[src/rtl/perip_pump_ctrl.sv]
// Memory-mapped irrigation pump controller: timed runs, enforced cool-down, tank-low sync.
// Optional dry-run protection is enabled by defining PUMP_DRYRUN_EN.
module perip_pump_ctrl #(
    parameter int unsigned CLK_FREQ = 25000000,
    parameter int unsigned MAX_RUN  = 600
) (
    input  logic        clk,
    input  logic        resetn,
    input  logic [31:0] d_in,
    input  logic        cs,
    input  logic [31:0] addr,
    input  logic        rd,
    input  logic        wr,
    output logic [31:0] d_out,
    input  logic        tank_low,
    output logic        pump
);

    localparam int unsigned PW = (CLK_FREQ > 1) ? $clog2(CLK_FREQ) : 1;
    localparam logic [PW-1:0] PRESC_LAST = PW'(CLK_FREQ - 1);
    localparam logic [15:0] MAX16 = 16'(MAX_RUN);

    localparam logic [2:0] A_CTRL    = 3'd0;
    localparam logic [2:0] A_RUNTIME = 3'd1;
    localparam logic [2:0] A_MINOFF  = 3'd2;
    localparam logic [2:0] A_STATUS  = 3'd3;
    localparam logic [2:0] A_REMAIN  = 3'd4;

    typedef enum logic [1:0] {
        IDLE     = 2'd0,
        RUN      = 2'd1,
        COOLDOWN = 2'd2,
        FAULT    = 2'd3
    } state_e;

    state_e        state_q, state_d;
    logic [15:0]   run_time_q, run_time_d;
    logic [15:0]   min_off_q, min_off_d;
    logic [15:0]   remain_q, remain_d;
    logic [PW-1:0] presc_q, presc_d;
    logic          rejected_q, rejected_d;
    logic          fault_q, fault_d;
    logic          pump_q, pump_d;
    logic [31:0]   d_out_q, d_out_d;
    logic          tl_meta_q, tl_sync_q;

    logic [2:0]    sel;
    logic          wr_en, rd_en;
    logic          start, stop, clear, tick;
    logic [31:0]   rdata;
    logic          unused_bits;

    assign unused_bits = ^{addr[31:5], addr[1:0], d_in[31:16]};

    assign sel   = addr[4:2];
    assign wr_en = cs & wr;
    assign rd_en = cs & rd;
    // STOP dominates START within one CTRL write.
    assign start = wr_en && (sel == A_CTRL) && d_in[0] && !d_in[1];
    assign stop  = wr_en && (sel == A_CTRL) && d_in[1];
    assign clear = wr_en && (sel == A_CTRL) && d_in[2];
    assign tick  = (presc_q == PRESC_LAST);

    function automatic logic [15:0] clamp(input logic [15:0] v);
        return (v > MAX16) ? MAX16 : v;
    endfunction

    always_comb begin
        state_d    = state_q;
        remain_d   = remain_q;
        rejected_d = rejected_q;
        run_time_d = run_time_q;
        min_off_d  = min_off_q;

        case (state_q)
            IDLE: begin
                if (start) begin
`ifdef PUMP_DRYRUN_EN
                    if (tl_sync_q) begin
                        state_d  = FAULT;
                        remain_d = '0;
                    end else
`endif
                    if (run_time_q != '0) begin
                        state_d  = RUN;
                        remain_d = run_time_q;
                    end else begin
                        rejected_d = 1'b1;
                    end
                end
            end
            RUN: begin
                // A fault outranks both STOP and the final tick.
`ifdef PUMP_DRYRUN_EN
                if (tl_sync_q) begin
                    state_d  = FAULT;
                    remain_d = '0;
                end else
`endif
                if (stop || (tick && remain_q <= 16'd1)) begin
                    if (min_off_q != '0) begin
                        state_d  = COOLDOWN;
                        remain_d = min_off_q;
                    end else begin
                        state_d  = IDLE;
                        remain_d = '0;
                    end
                end else if (tick) begin
                    remain_d = remain_q - 16'd1;
                end
            end
            COOLDOWN: begin
                if (start) begin
                    rejected_d = 1'b1;
                end
                if (tick) begin
                    if (remain_q <= 16'd1) begin
                        state_d  = IDLE;
                        remain_d = '0;
                    end else begin
                        remain_d = remain_q - 16'd1;
                    end
                end
            end
            FAULT: begin
                if (clear && !tl_sync_q) begin
                    state_d = IDLE;
                end
            end
            default: state_d = IDLE;
        endcase

        if (clear) begin
            rejected_d = 1'b0;
        end

        if (wr_en && sel == A_RUNTIME) begin
            run_time_d = clamp(d_in[15:0]);
        end
        if (wr_en && sel == A_MINOFF) begin
            min_off_d = clamp(d_in[15:0]);
        end
    end

    always_comb begin
        pump_d = (state_d == RUN);
`ifdef PUMP_DRYRUN_EN
        fault_d = (state_d == FAULT);
`else
        fault_d = 1'b0;
`endif
        presc_d = (state_d != state_q || tick) ? '0 : presc_q + PW'(1);

        rdata = '0;
        case (sel)
            A_RUNTIME: rdata = {16'b0, run_time_q};
            A_MINOFF:  rdata = {16'b0, min_off_q};
            A_STATUS:  rdata = {26'b0, tl_sync_q, rejected_q, fault_q, pump_q, state_q};
            A_REMAIN:  rdata = {16'b0, remain_q};
            default:   rdata = '0;
        endcase
        d_out_d = rd_en ? rdata : d_out_q;
    end

    always_ff @(posedge clk or negedge resetn) begin
        if (!resetn) begin
            state_q    <= IDLE;
            run_time_q <= '0;
            min_off_q  <= '0;
            remain_q   <= '0;
            presc_q    <= '0;
            rejected_q <= 1'b0;
            fault_q    <= 1'b0;
            pump_q     <= 1'b0;
            d_out_q    <= '0;
            tl_meta_q  <= 1'b0;
            tl_sync_q  <= 1'b0;
        end else begin
            state_q    <= state_d;
            run_time_q <= run_time_d;
            min_off_q  <= min_off_d;
            remain_q   <= remain_d;
            presc_q    <= presc_d;
            rejected_q <= rejected_d;
            fault_q    <= fault_d;
            pump_q     <= pump_d;
            d_out_q    <= d_out_d;
            tl_meta_q  <= tank_low;
            tl_sync_q  <= tl_meta_q;
        end
    end

    assign pump  = pump_q;
    assign d_out = d_out_q;

endmodule
[config.mk]
export PLATFORM = asap7
export DESIGN_NAME = perip_pump_ctrl
export DESIGN_NICKNAME = d
export VERILOG_FILES = /design/src/rtl/perip_pump_ctrl.sv
export SDC_FILE = /design/constraint.sdc
export NUM_CORES = 1
export LEC_CHECK = 0
export BUFFER_PORTS_ARGS = -buffer_cell BUFx4_ASAP7_75t_R
export CORE_MARGIN = 1.2
export CORE_UTILIZATION = 55
export CORNER = BC
export CTS_BUF_LIST = BUFx8_ASAP7_75t_R
export CTS_CLUSTER_DIAMETER = 25
export DETAILED_ROUTE_END_ITERATION = 7
export GPL_TIMING_DRIVEN = 1
export PLACE_DENSITY = 0.8
export SLEW_MARGIN = 20
export SYNTH_ARGS = -nofsm -noshare
export SYNTH_HDL_FRONTEND = slang
export SYNTH_SLANG_ARGS = --single-unit
[constraint.sdc]
# times in ps, capacitances in fF
create_clock -name clk -period 350 [get_ports clk]
set_input_delay 17.5 -clock clk [delete_from_list [all_inputs] [get_ports clk]]
set_output_delay 17.5 -clock clk [all_outputs]
set_load 1 [all_outputs]
==> results of run 1 <==
==> state kept, by name, summed over array words and instances (netlist names) <==
name and cells:
min_off_q 10, state_q 2, tl_meta_q 1, rejected_q 1, run_time_q 10, remain_q 16
d_out 16, tl_sync_q 1, presc_q 25, pump 1
==> stage by stage <==
| step | hold WS (ps) | power (mW) |
|---|---|---|
| finish | 2.792 | 1.200 |
| global route | 1.906 | 1.237 |
| CTS | 2.949 | 1.199 |
| detailed placement | 23.87 | 0.9353 |
| global placement | 23.78 | 0.9271 |
| floorplan | 0.5965 | 0.8765 |
==> logic make-up after synthesis <==
family | Yosys count
xor gates and xnor gates | 8
and+or+nand+nor | 187
buffers and inverters | 88
AOI/OAI and AO/OA | 121
DFF | 83
other | 2
==> worst max-delay path: cells and delay by family (launching register included) <==
| kind | cells | cell delay (ps) |
|---|---|---|
| xor+xnor | 1 | 25 |
| flops | 1 | 54 |
| simple gates | 6 | 203 |
==> power breakdown <==
part / total (mW) / switching (mW) / leakage [nW] / internal, mW
Combinational: 0.487 / 0.248 / 28.0 / 0.239
Clock: 0.265 / 0.120 / 1.79 / 0.145
Sequential: 0.447 / 0.0887 / 9.11 / 0.358
Total: 1.20 / 0.457 / 38.9 / 0.742
==> worst min-delay path by stage <==
stage / start / end / slack [ps] / cells after the start
after CTS: tank_low / tl_meta_q$_DFF_PN0_ / 3 / 3
final: tank_low / tl_meta_q$_DFF_PN0_ / 3 / 3
after floorplan: resetn / d_out[0]$_DFFE_PN0P_ / 0.6 / 0
after detailed placement: tank_low / tl_meta_q$_DFF_PN0_ / 24 / 1
after global placement: tank_low / tl_meta_q$_DFF_PN0_ / 24 / 1
after global routing: tank_low / tl_meta_q$_DFF_PN0_ / 2 / 3
==> layer usage <==
layer	wire, um	global-route usage
M2	470	0.2069
M3	656	0.1786
M4	149	0.02404
M5	41	0.02418
M6	0	0
M7	0	0
==> cell usage in the layout (no fill, tap or decap), drive strengths merged, types with 2 or more instances in the layout <==
master	netlist	final
OR4	6	6
NOR2	16	16
AO21	16	16
AND2	27	27
AND5	5	5
XOR2	6	6
XNOR2	2	2
OR5	3	3
OA211	12	12
BUF	36	55
OR2	13	13
OA21	28	28
AOI21	13	13
TIELO	1	16
NAND3	2	2
AND4	20	20
OAI22	13	13
AND3	31	31
OR3	31	31
OA222	11	11
DFFASRHQN	83	83
TIEHI	1	83
OAI21	18	18
NAND2	33	33
INV	52	56
OA22	7	7
==> layout make-up <==
class / instances / area (um2)
Clock buffer: 11 / 1.925
Clock inverter: 4 / 0.2187
Fill cell: 681 / 43.43
Inverter: 52 / 2.274
Multi-Input combinational cell: 316 / 33.30
Sequential cell: 83 / 31.46
Tap cell: 82 / 2.391
Tie cell: 99 / 4.330
Timing Repair Buffer: 44 / 4.403
==> results.json, run 1 <==
{
  "initial_utilization": 0.5644,
  "critPathMostFrequentCell": "OR4x1",
  "synth_common_cells": "DFFASRHQNx1, INVx1, BUFx2, NAND2x1, AND3x1",
  "layout-drive-gt1-share": 0.2808,
  "syn_inst": 489,
  "final_area_um2": 80.31,
  "crit_arrival_ps": 324,
  "drv_cap": 0,
  "place_congestion": 0.5756,
  "reg2reg_to": "presc_q[22]$_DFF_PN0_",
  "skew_ps": 3.627,
  "cts_root_buffer": "BUFx8",
  "synth_fa_ha_area_frac": 0,
  "insertion_delay_ps": 42,
  "areaGrowthSynthToFinish_pct": 14.99,
  "die_area_um2": 186.8,
  "p_leak_nw": 38.90,
  "dp_hpwl_mm": 1.005,
  "synthFlopType": "DFFASRHQNx1",
  "die_w_um": 13.67,
  "ir_drop_v": 0.008426,
  "nNetsFinal": 675,
  "synth_top_area_share": 0.4505,
  "synth_cell_types": 36,
  "period_needed_ps": 297.6,
  "stdcell_count": 691,
  "grt_pass1_wl_mm": 2.144,
  "synthArstFlopShare": 1.000,
  "cts_tree": "done",
  "grt_max_degree": 84,
  "p_per_area_nw_per_um2": 14940,
  "crit_chain": "OR5x2, OR4x2, OR4x1, OR4x1, OR2x2, XOR2x2, AND2x4",
  "outcome": "finished clean",
  "ctsResizeCount": 0,
  "rows": 41,
  "finalCritPeriodShare": 0.8503,
  "wl_per_cell_um": 1.904,
  "cp-end-kind": "flip-flop",
  "drt-total-wl_mm": 1.316,
  "ant_nets": 0,
  "h-tree-depth": 3,
  "port_buffers": 41,
  "drc": 0,
  "slowest_stage": "DFFASRHQNx1",
  "yosys-top-cells-area": "DFFASRHQNx1, NAND2x1, OA21x2",
  "startpoint": "presc_q[0]$_DFF_PN0_",
  "yosysTopAreaCell": "DFFASRHQNx1",
  "grt_setup_unrepaired": "no",
  "dp_cells": 673,
  "fmax_ghz": 3.360,
  "r2r_start": "presc_q[0]$_DFF_PN0_",
  "tns_ps": 0,
  "ys_ff_latch": 83,
  "cts-buffers-inserted": 9,
  "critPathKind": "reg -> reg",
  "path_max_fanout": 7,
  "die_h_um": 13.67,
  "slew_headroom": 0.4270,
  "final.setup.worst_slack_ps": 52.41,
  "synthSimpleGateAreaFrac": 0.2491,
  "dpl_cell_area_um2": 77.94,
  "synth_comb_area_leader": "simple AND/OR/NAND/NOR gates",
  "num_vias": 4886,
  "yosysMostFrequentCell": "DFFASRHQNx1",
  "synth_compound_area_frac": 0.2094,
  "netlist_area_um2": 69.84,
  "cts_hold_buf": 2,
  "min_path_type": "in -> reg",
  "syn_area_per_cell_um2": 0.1428,
  "hold_viol": 0,
  "final-setup-viol-count": 0,
  "synthXorXnorAreaFrac": 0.01837,
  "fin_util": 0.6490,
  "yosysWarnings": 1,
  "dr.pass1.iters": 4,
  "track_usage": 0.08833,
  "grt_pass1_vias": 4547,
  "cts_setup_buffers": 0,
  "ioPinCount": 103,
  "finalMaxSlewViolations": 0,
  "dpl_worst_slack_ps": 55.32,
  "critPathCapture": "presc_q[22]$_DFF_PN0_",
  "slowest_delay_ps": 54,
  "ys_seq_area_frac": 0.4505,
  "antenna_cells": 0,
  "drt_iter0_markers": 124,
  "required_ps": 377,
  "cp-start-kind": "flip-flop",
  "tightestPinTransition_ps": 183.4,
  "cts_sinks": 83,
  "overflow": 0,
  "coreArea_um2": 123.7,
  "rr_worst_depth": 7,
  "clk_pin_slew_ps": 13,
  "viasPerCell": 7.071,
  "regToRegSetupSlack_ps": 52,
  "cts_buffer_depth": 2
}
Note: power is estimated with default switching activity, not from simulation.
==> run 2: changes to the inputs <==
ABC_AREA = 1   (was not set)
PLACE_DENSITY = 0.79   (was 0.8)
==> run 2 against run 1 <==
The flow now finishes with violations (hold timing, slew limit). Critical path type unchanged. Synthesized cell count up 33%. First-iteration DRC count down 13%. Largest cell class unchanged. Flip-flop and latch count unchanged.
==> results.json, run 2 <==
{
  "outcome": "finished with violations",
  "violations": "hold timing, slew limit",
  "r2r_start": "remain_q[8]$_DFFE_PN0P_",
  "num_vias": 5622,
  "slowest_stage": "DFFASRHQNx1",
  "fmax_ghz": 3.567,
  "critPathCapture": "presc_q[24]$_DFF_PN0_",
  "h-tree-depth": 3,
  "synthFlopType": "DFFASRHQNx1",
  "final_common_cell": "INVx1",
  "cts-buffers-inserted": 9,
  "ys_seq_area_frac": 0.3645,
  "hold_ws_ps": -18.61,
  "rows": 45,
  "p_leak_nw": 48.22,
  "finalMaxSlewViolations": 38,
  "synth_cell_types": 32,
  "final.setup.worst_slack_ps": 69.68,
  "slew_headroom": -0.1389,
  "synth_top_area_share": 0.3645,
  "clk_pin_slew_ps": 15,
  "track_usage": 0.08611,
  "tightestPinTransition_ps": 364.5,
  "drt-total-wl_mm": 1.521,
  "required_ps": 376,
  "ioPinCount": 103,
  "yosysWarnings": 1,
  "grt_setup_unrepaired": "no",
  "final-setup-viol-count": 0,
  "initial_utilization": 0.5696,
  "stdcell_count": 866,
  "ys_ff_latch": 83,
  "yosys-top-cells-area": "DFFASRHQNx1, NOR2x1, NAND2x1",
  "areaGrowthSynthToFinish_pct": 11.84,
  "ir_drop_v": 0.004225,
  "finalCritPeriodShare": 0.8009,
  "cts_sinks": 83,
  "fill_cells": 803,
  "final_cell_mix": "INVx1, NOR2x1, NAND2x1, DFFASRHQNx1, TIEHIx1",
  "ant_nets": 0,
  "cp-start-kind": "flip-flop",
  "p_per_area_nw_per_um2": 13730,
  "yosysTopAreaCell": "DFFASRHQNx1",
  "cts_tree": "done",
  "path_delay_family": "simple AND/OR/NAND/NOR gates",
  "crit_chain": "NAND2x1, NOR2x1, NAND2x1, NOR2x1, NAND3x1, AOI21x1, AOI21x1, NAND2x2, AOI21x1",
  "cts_buffer_depth": 2,
  "overflow": 0,
  "grt_pass1_wl_mm": 2.542,
  "cp_num_cells": 9,
  "crit_buf_inv": 0,
  "power.total_mw": 1.326,
  "final_area_um2": 96.55,
  "reg2reg_to": "presc_q[24]$_DFF_PN0_",
  "die_w_um": 14.93,
  "slowest_delay_ps": 57,
  "port_buffers": 41,
  "drv_cap": 0,
  "synthArstFlopShare": 1.000,
  "grt_pass1_vias": 5363,
  "dp_cells": 848,
  "regToRegSetupSlack_ps": 70,
  "syn_area_per_cell_um2": 0.1326,
  "die_h_um": 14.93,
  "ctsResizeCount": 0,
  "grt_max_degree": 84,
  "syn_inst": 651,
  "cts_root_buffer": "BUFx8",
  "critPathKind": "reg -> reg",
  "netlist_area_um2": 86.33,
  "antenna_cells": 0,
  "startpoint": "remain_q[8]$_DFFE_PN0P_",
  "synth_common_cells": "INVx1, NOR2x1, NAND2x1, DFFASRHQNx1, OAI21x1",
  "path_max_fanout": 24,
  "cp-end-kind": "flip-flop",
  "drt_iter0_markers": 108,
  "critPathMostFrequentCell": "AOI21x1",
  "hold_viol": 9,
  "yosysMostFrequentCell": "INVx1",
  "wl_per_cell_um": 1.756,
  "layout-drive-gt1-share": 0.2178,
  "tns_ps": 0,
  "dpl_cell_area_um2": 94.43,
  "period_needed_ps": 280.3,
  "dp_hpwl_mm": 1.182,
  "crit_arrival_ps": 306,
  "largest_reg_flops": 25,
  "die_area_um2": 222.8,
  "insertion_delay_ps": 42,
  "skew_ps": 3.947,
  "min_path_type": "in -> async",
  "place_congestion": 0.5622,
  "rr_worst_depth": 9,
  "fin_util": 0.6370,
  "dpl_worst_slack_ps": 84.09,
  "coreArea_um2": 151.6,
  "viasPerCell": 6.492,
  "dr.pass1.iters": 3,
  "drc": 0,
  "regMostFlops": "presc_q",
  "nNetsFinal": 842
}
[run 2: cell count changes after synthesis, moves of 13 or more]
cell     previous run  this run
NOR2x2              0        25
INVx1              52        94
AND4x1             20         4
OAI21x1            18        47
OR3x1              26         0
OAI22x1            13         0
OA21x2             28         9
NAND2x1            33        86
NOR2x1             16        92
XOR2x2              6        23
[run 2: cell families (layout without fill, tap and decap cells)]
kind of cell | after synthesis | after routing | synth area share
AO/OA/AOI/OAI | 126 | 126 | 0.1635
buffers and inverters | 133 | 161 | 0.08985
other | 2 | 99 | 0.001013
flip-flops | 83 | 83 | 0.3645
XOR/XNOR | 31 | 31 | 0.05759
AND/OR/NAND/NOR | 276 | 276 | 0.3236
[run 2: worst min path at each step]
stage              from                   endpoint
3_3_place_gp   tank_low        tl_meta_q$_DFF_PN0_
2_1_floorplan    resetn       d_out[0]$_DFFE_PN0P_
5_1_grt          resetn      d_out[12]$_DFFE_PN0P_
3_5_place_dp   tank_low        tl_meta_q$_DFF_PN0_
6_report         resetn      d_out[12]$_DFFE_PN0P_
4_1_cts         d_in[2]  run_time_q[2]$_DFFE_PN0P_
[run 2: what timing repair did]
action	CTS	global route
hold buffers	3	0
endpoints found under the setup margin	0	0
hold endpoints to repair	2	0
setup buffers	0	0
[run 2: worst reg2reg max path: stages (launching register included)]
cell and delay, ps:
DFFASRHQNx1 57, NAND2x1 24, NOR2x1 22, NAND2x1 14, NOR2x1 16, NAND3x1 19, AOI21x1 13, AOI21x1 17
NAND2x2 44, AOI21x1 37
[run 2: area by class of cell]
type / count / area [um2] / share of cell area
multi-input cells: 433 / 47.02 / 0.4870
flip-flops and latches: 83 / 31.46 / 0.3259
repair buffers: 47 / 4.811 / 0.04983
inverters: 99 / 4.403 / 0.04561
tie cells: 99 / 4.330 / 0.04485
well taps: 90 / 2.624 / 0.02718
clock buffers: 9 / 1.575 / 0.01631
clock inverters: 6 / 0.3208 / 0.003322
[run 2: metal layers]
layer | GRT usage | wire length, um | vias up
M1 | - | - | 2170
M2 | 0.2010 | 580 | 3128
M3 | 0.1708 | 765 | 288
M4 | 0.02062 | 130 | 36
M5 | 0.02749 | 44 | 0
M6 | 0 | 0 | 0
M7 | 0 | 0 | -
[run 2: power by group]
part / total (mW) / switching, mW / internal [mW]
clock network: 0.245 / 0.123 / 0.121
registers: 0.426 / 0.0706 / 0.356
logic: 0.655 / 0.396 / 0.259
total: 1.33 / 0.590 / 0.736
==> run 3: changes to the inputs <==
clock period = 280 ps   (was 350 ps; I/O delays follow)
==> run 3 against run 2 <==
The run now ends clean. Fmax up 9.2%. Global-route usage up 0.16 points. Cell count up 1.6%. Wire length up 0.99%. Worst hold slack better by 22 ps. Critical path type unchanged. Largest power group unchanged. Highest routed layer unchanged.
==> results.json, run 3 (synthesis results as in run 2) <==
{
  "outcome": "finished clean",
  "cp-end-kind": "flip-flop",
  "wl_per_cell_um": 1.745,
  "crit_chain": "NAND2x1, NOR2x1, NAND2x1, NOR2x1, NAND3x1, AOI21x1, AOI21x1, NAND2x2, BUFx3, NOR2x1",
  "areaGrowthSynthToFinish_pct": 13.63,
  "final-setup-viol-count": 0,
  "cp-start-kind": "flip-flop",
  "ir_drop_v": 0.005038,
  "crit_buf_inv": 1,
  "track_usage": 0.08772,
  "layout-drive-gt1-share": 0.2342,
  "r2r_start": "remain_q[11]$_DFFE_PN0P_",
  "cts_root_buffer": "BUFx8",
  "period_needed_ps": 256.8,
  "cts_hold_buf": 7,
  "seqCellArea_um2": 31.46,
  "port_buffers": 41,
  "grt_setup_unrepaired": "no",
  "place_congestion": 0.5605,
  "final.setup.worst_slack_ps": 23.19,
  "min_path_type": "in -> reg",
  "final_common_cell": "INVx1",
  "regMostFlops": "presc_q",
  "drv_cap": 0,
  "min_from": "d_in[4]",
  "critPathKind": "reg -> reg",
  "crit_arrival_ps": 284,
  "finalCritPeriodShare": 0.9172,
  "dr.pass1.iters": 4,
  "initial_utilization": 0.5696,
  "grt_pass1_vias": 5303,
  "cts_buffer_depth": 2,
  "drc": 0,
  "drt-total-wl_mm": 1.536,
  "dp_hpwl_mm": 1.200,
  "critPathMostFrequentCell": "NOR2x1",
  "drt_iter0_markers": 75,
  "die_w_um": 14.93,
  "path_max_fanout": 11,
  "rows": 45,
  "hold_ws_ps": 3.647,
  "num_vias": 5622,
  "p_leak_nw": 49.73,
  "viasPerCell": 6.389,
  "insertion_delay_ps": 41,
  "tightestPinTransition_ps": 169.9,
  "grt_max_degree": 84,
  "largest_reg_flops": 25,
  "tns_ps": 0,
  "slew_headroom": 0.4691,
  "p_per_area_nw_per_um2": 17550,
  "ant_nets": 0,
  "cts_setup_buffers": 0,
  "slowest_stage": "DFFASRHQNx1",
  "cts_sinks": 83,
  "finalMaxSlewViolations": 0,
  "ctsResizeCount": 0,
  "cts-buffers-inserted": 9,
  "startpoint": "remain_q[11]$_DFFE_PN0P_",
  "nNetsFinal": 856,
  "antenna_cells": 0,
  "skew_ps": 2.574,
  "clk_pin_slew_ps": 13,
  "dpl_worst_slack_ps": 25.41,
  "final_cell_mix": "INVx1, NOR2x1, NAND2x1, DFFASRHQNx1, TIEHIx1",
  "required_ps": 307,
  "path_delay_family": "simple AND/OR/NAND/NOR gates",
  "multi_input_area_um2": 47.02,
  "fmax_ghz": 3.894,
  "power.total_mw": 1.722,
  "hold_viol": 0,
  "h-tree-depth": 3,
  "slowest_delay_ps": 53,
  "cts_tree": "done",
  "die_h_um": 14.93,
  "overflow": 0,
  "fill_cells": 801,
  "die_area_um2": 222.8,
  "grt_pass1_wl_mm": 2.559,
  "coreArea_um2": 151.6,
  "ioPinCount": 103
}
[run 3: cell count changes in the layout (fill, tap and decap cells not counted), sizes merged]
| cell | change |
|---|---|
| BUF | +17 |
| INV | -3 |
[run 3: worst paths after layout]
path | cells after the start | slack, ps | endpoint
worst max-delay path | 10 | 23 | presc_q[11]$_DFF_PN0_
worst min-delay path | 4 | 4 | run_time_q[4]$_DFFE_PN0P_
worst max register to register | 10 | 23 | presc_q[11]$_DFF_PN0_
worst min register to register | 1 | 31 | tl_sync_q$_DFF_PN0_
max in group asynchronous | 2 | 227 | presc_q[8]$_DFF_PN0_
min in group asynchronous | 2 | 8 | d_out[12]$_DFFE_PN0P_
[run 3: final cells by class]
cell class                      count  share of cell area
Multi-Input combinational cell    433              0.4793
Clock inverter                      3            0.001635
Inverter                           99             0.04489
Timing Repair Buffer               61             0.06109
Sequential cell                    83              0.3207
Clock buffer                       12             0.02140
Tie cell                           99             0.04414
Tap cell                           90             0.02675
[run 3: tightest hold or removal path, delay by kind of cell]
family                 cells  cell delay, ps
buffers and inverters      2              21
and+or+nand+nor            1              16
AOI/OAI and AO/OA          1               7
[run 3: per-stage QoR]
| stage | utilization | cell area (um2) | cells |
|---|---|---|---|
| after floorplan | - | 90.57 | 748 |
| after global placement | 0.6285 | 95.25 | 857 |
| after detailed placement | 0.6285 | 95.25 | 857 |
| after CTS | 0.6468 | 98.02 | 879 |
| after global routing | 0.6472 | 98.09 | 880 |
| final | 0.6472 | 98.09 | 880 |
[run 3: report_power, final]
part / total, mW / internal, mW / switching [mW]
clock network: 0.350 / 0.196 / 0.154
registers: 0.522 / 0.444 / 0.0775
logic: 0.850 / 0.339 / 0.511
total: 1.72 / 0.979 / 0.743
[run 3: routing by layer]
layer | global-route usage | part of all wire | up-vias | routed length (um)
M3 | 0.1760 | 0.51 | 306 | 784
M6 | 0 | 0 | 0 | 0
M2 | 0.2050 | 0.38 | 3085 | 578
M5 | 0.02622 | 0.022 | 0 | 34
M1 | - | - | 2198 | -
M4 | 0.02010 | 0.090 | 33 | 138
M7 | 0 | 0 | - | 0
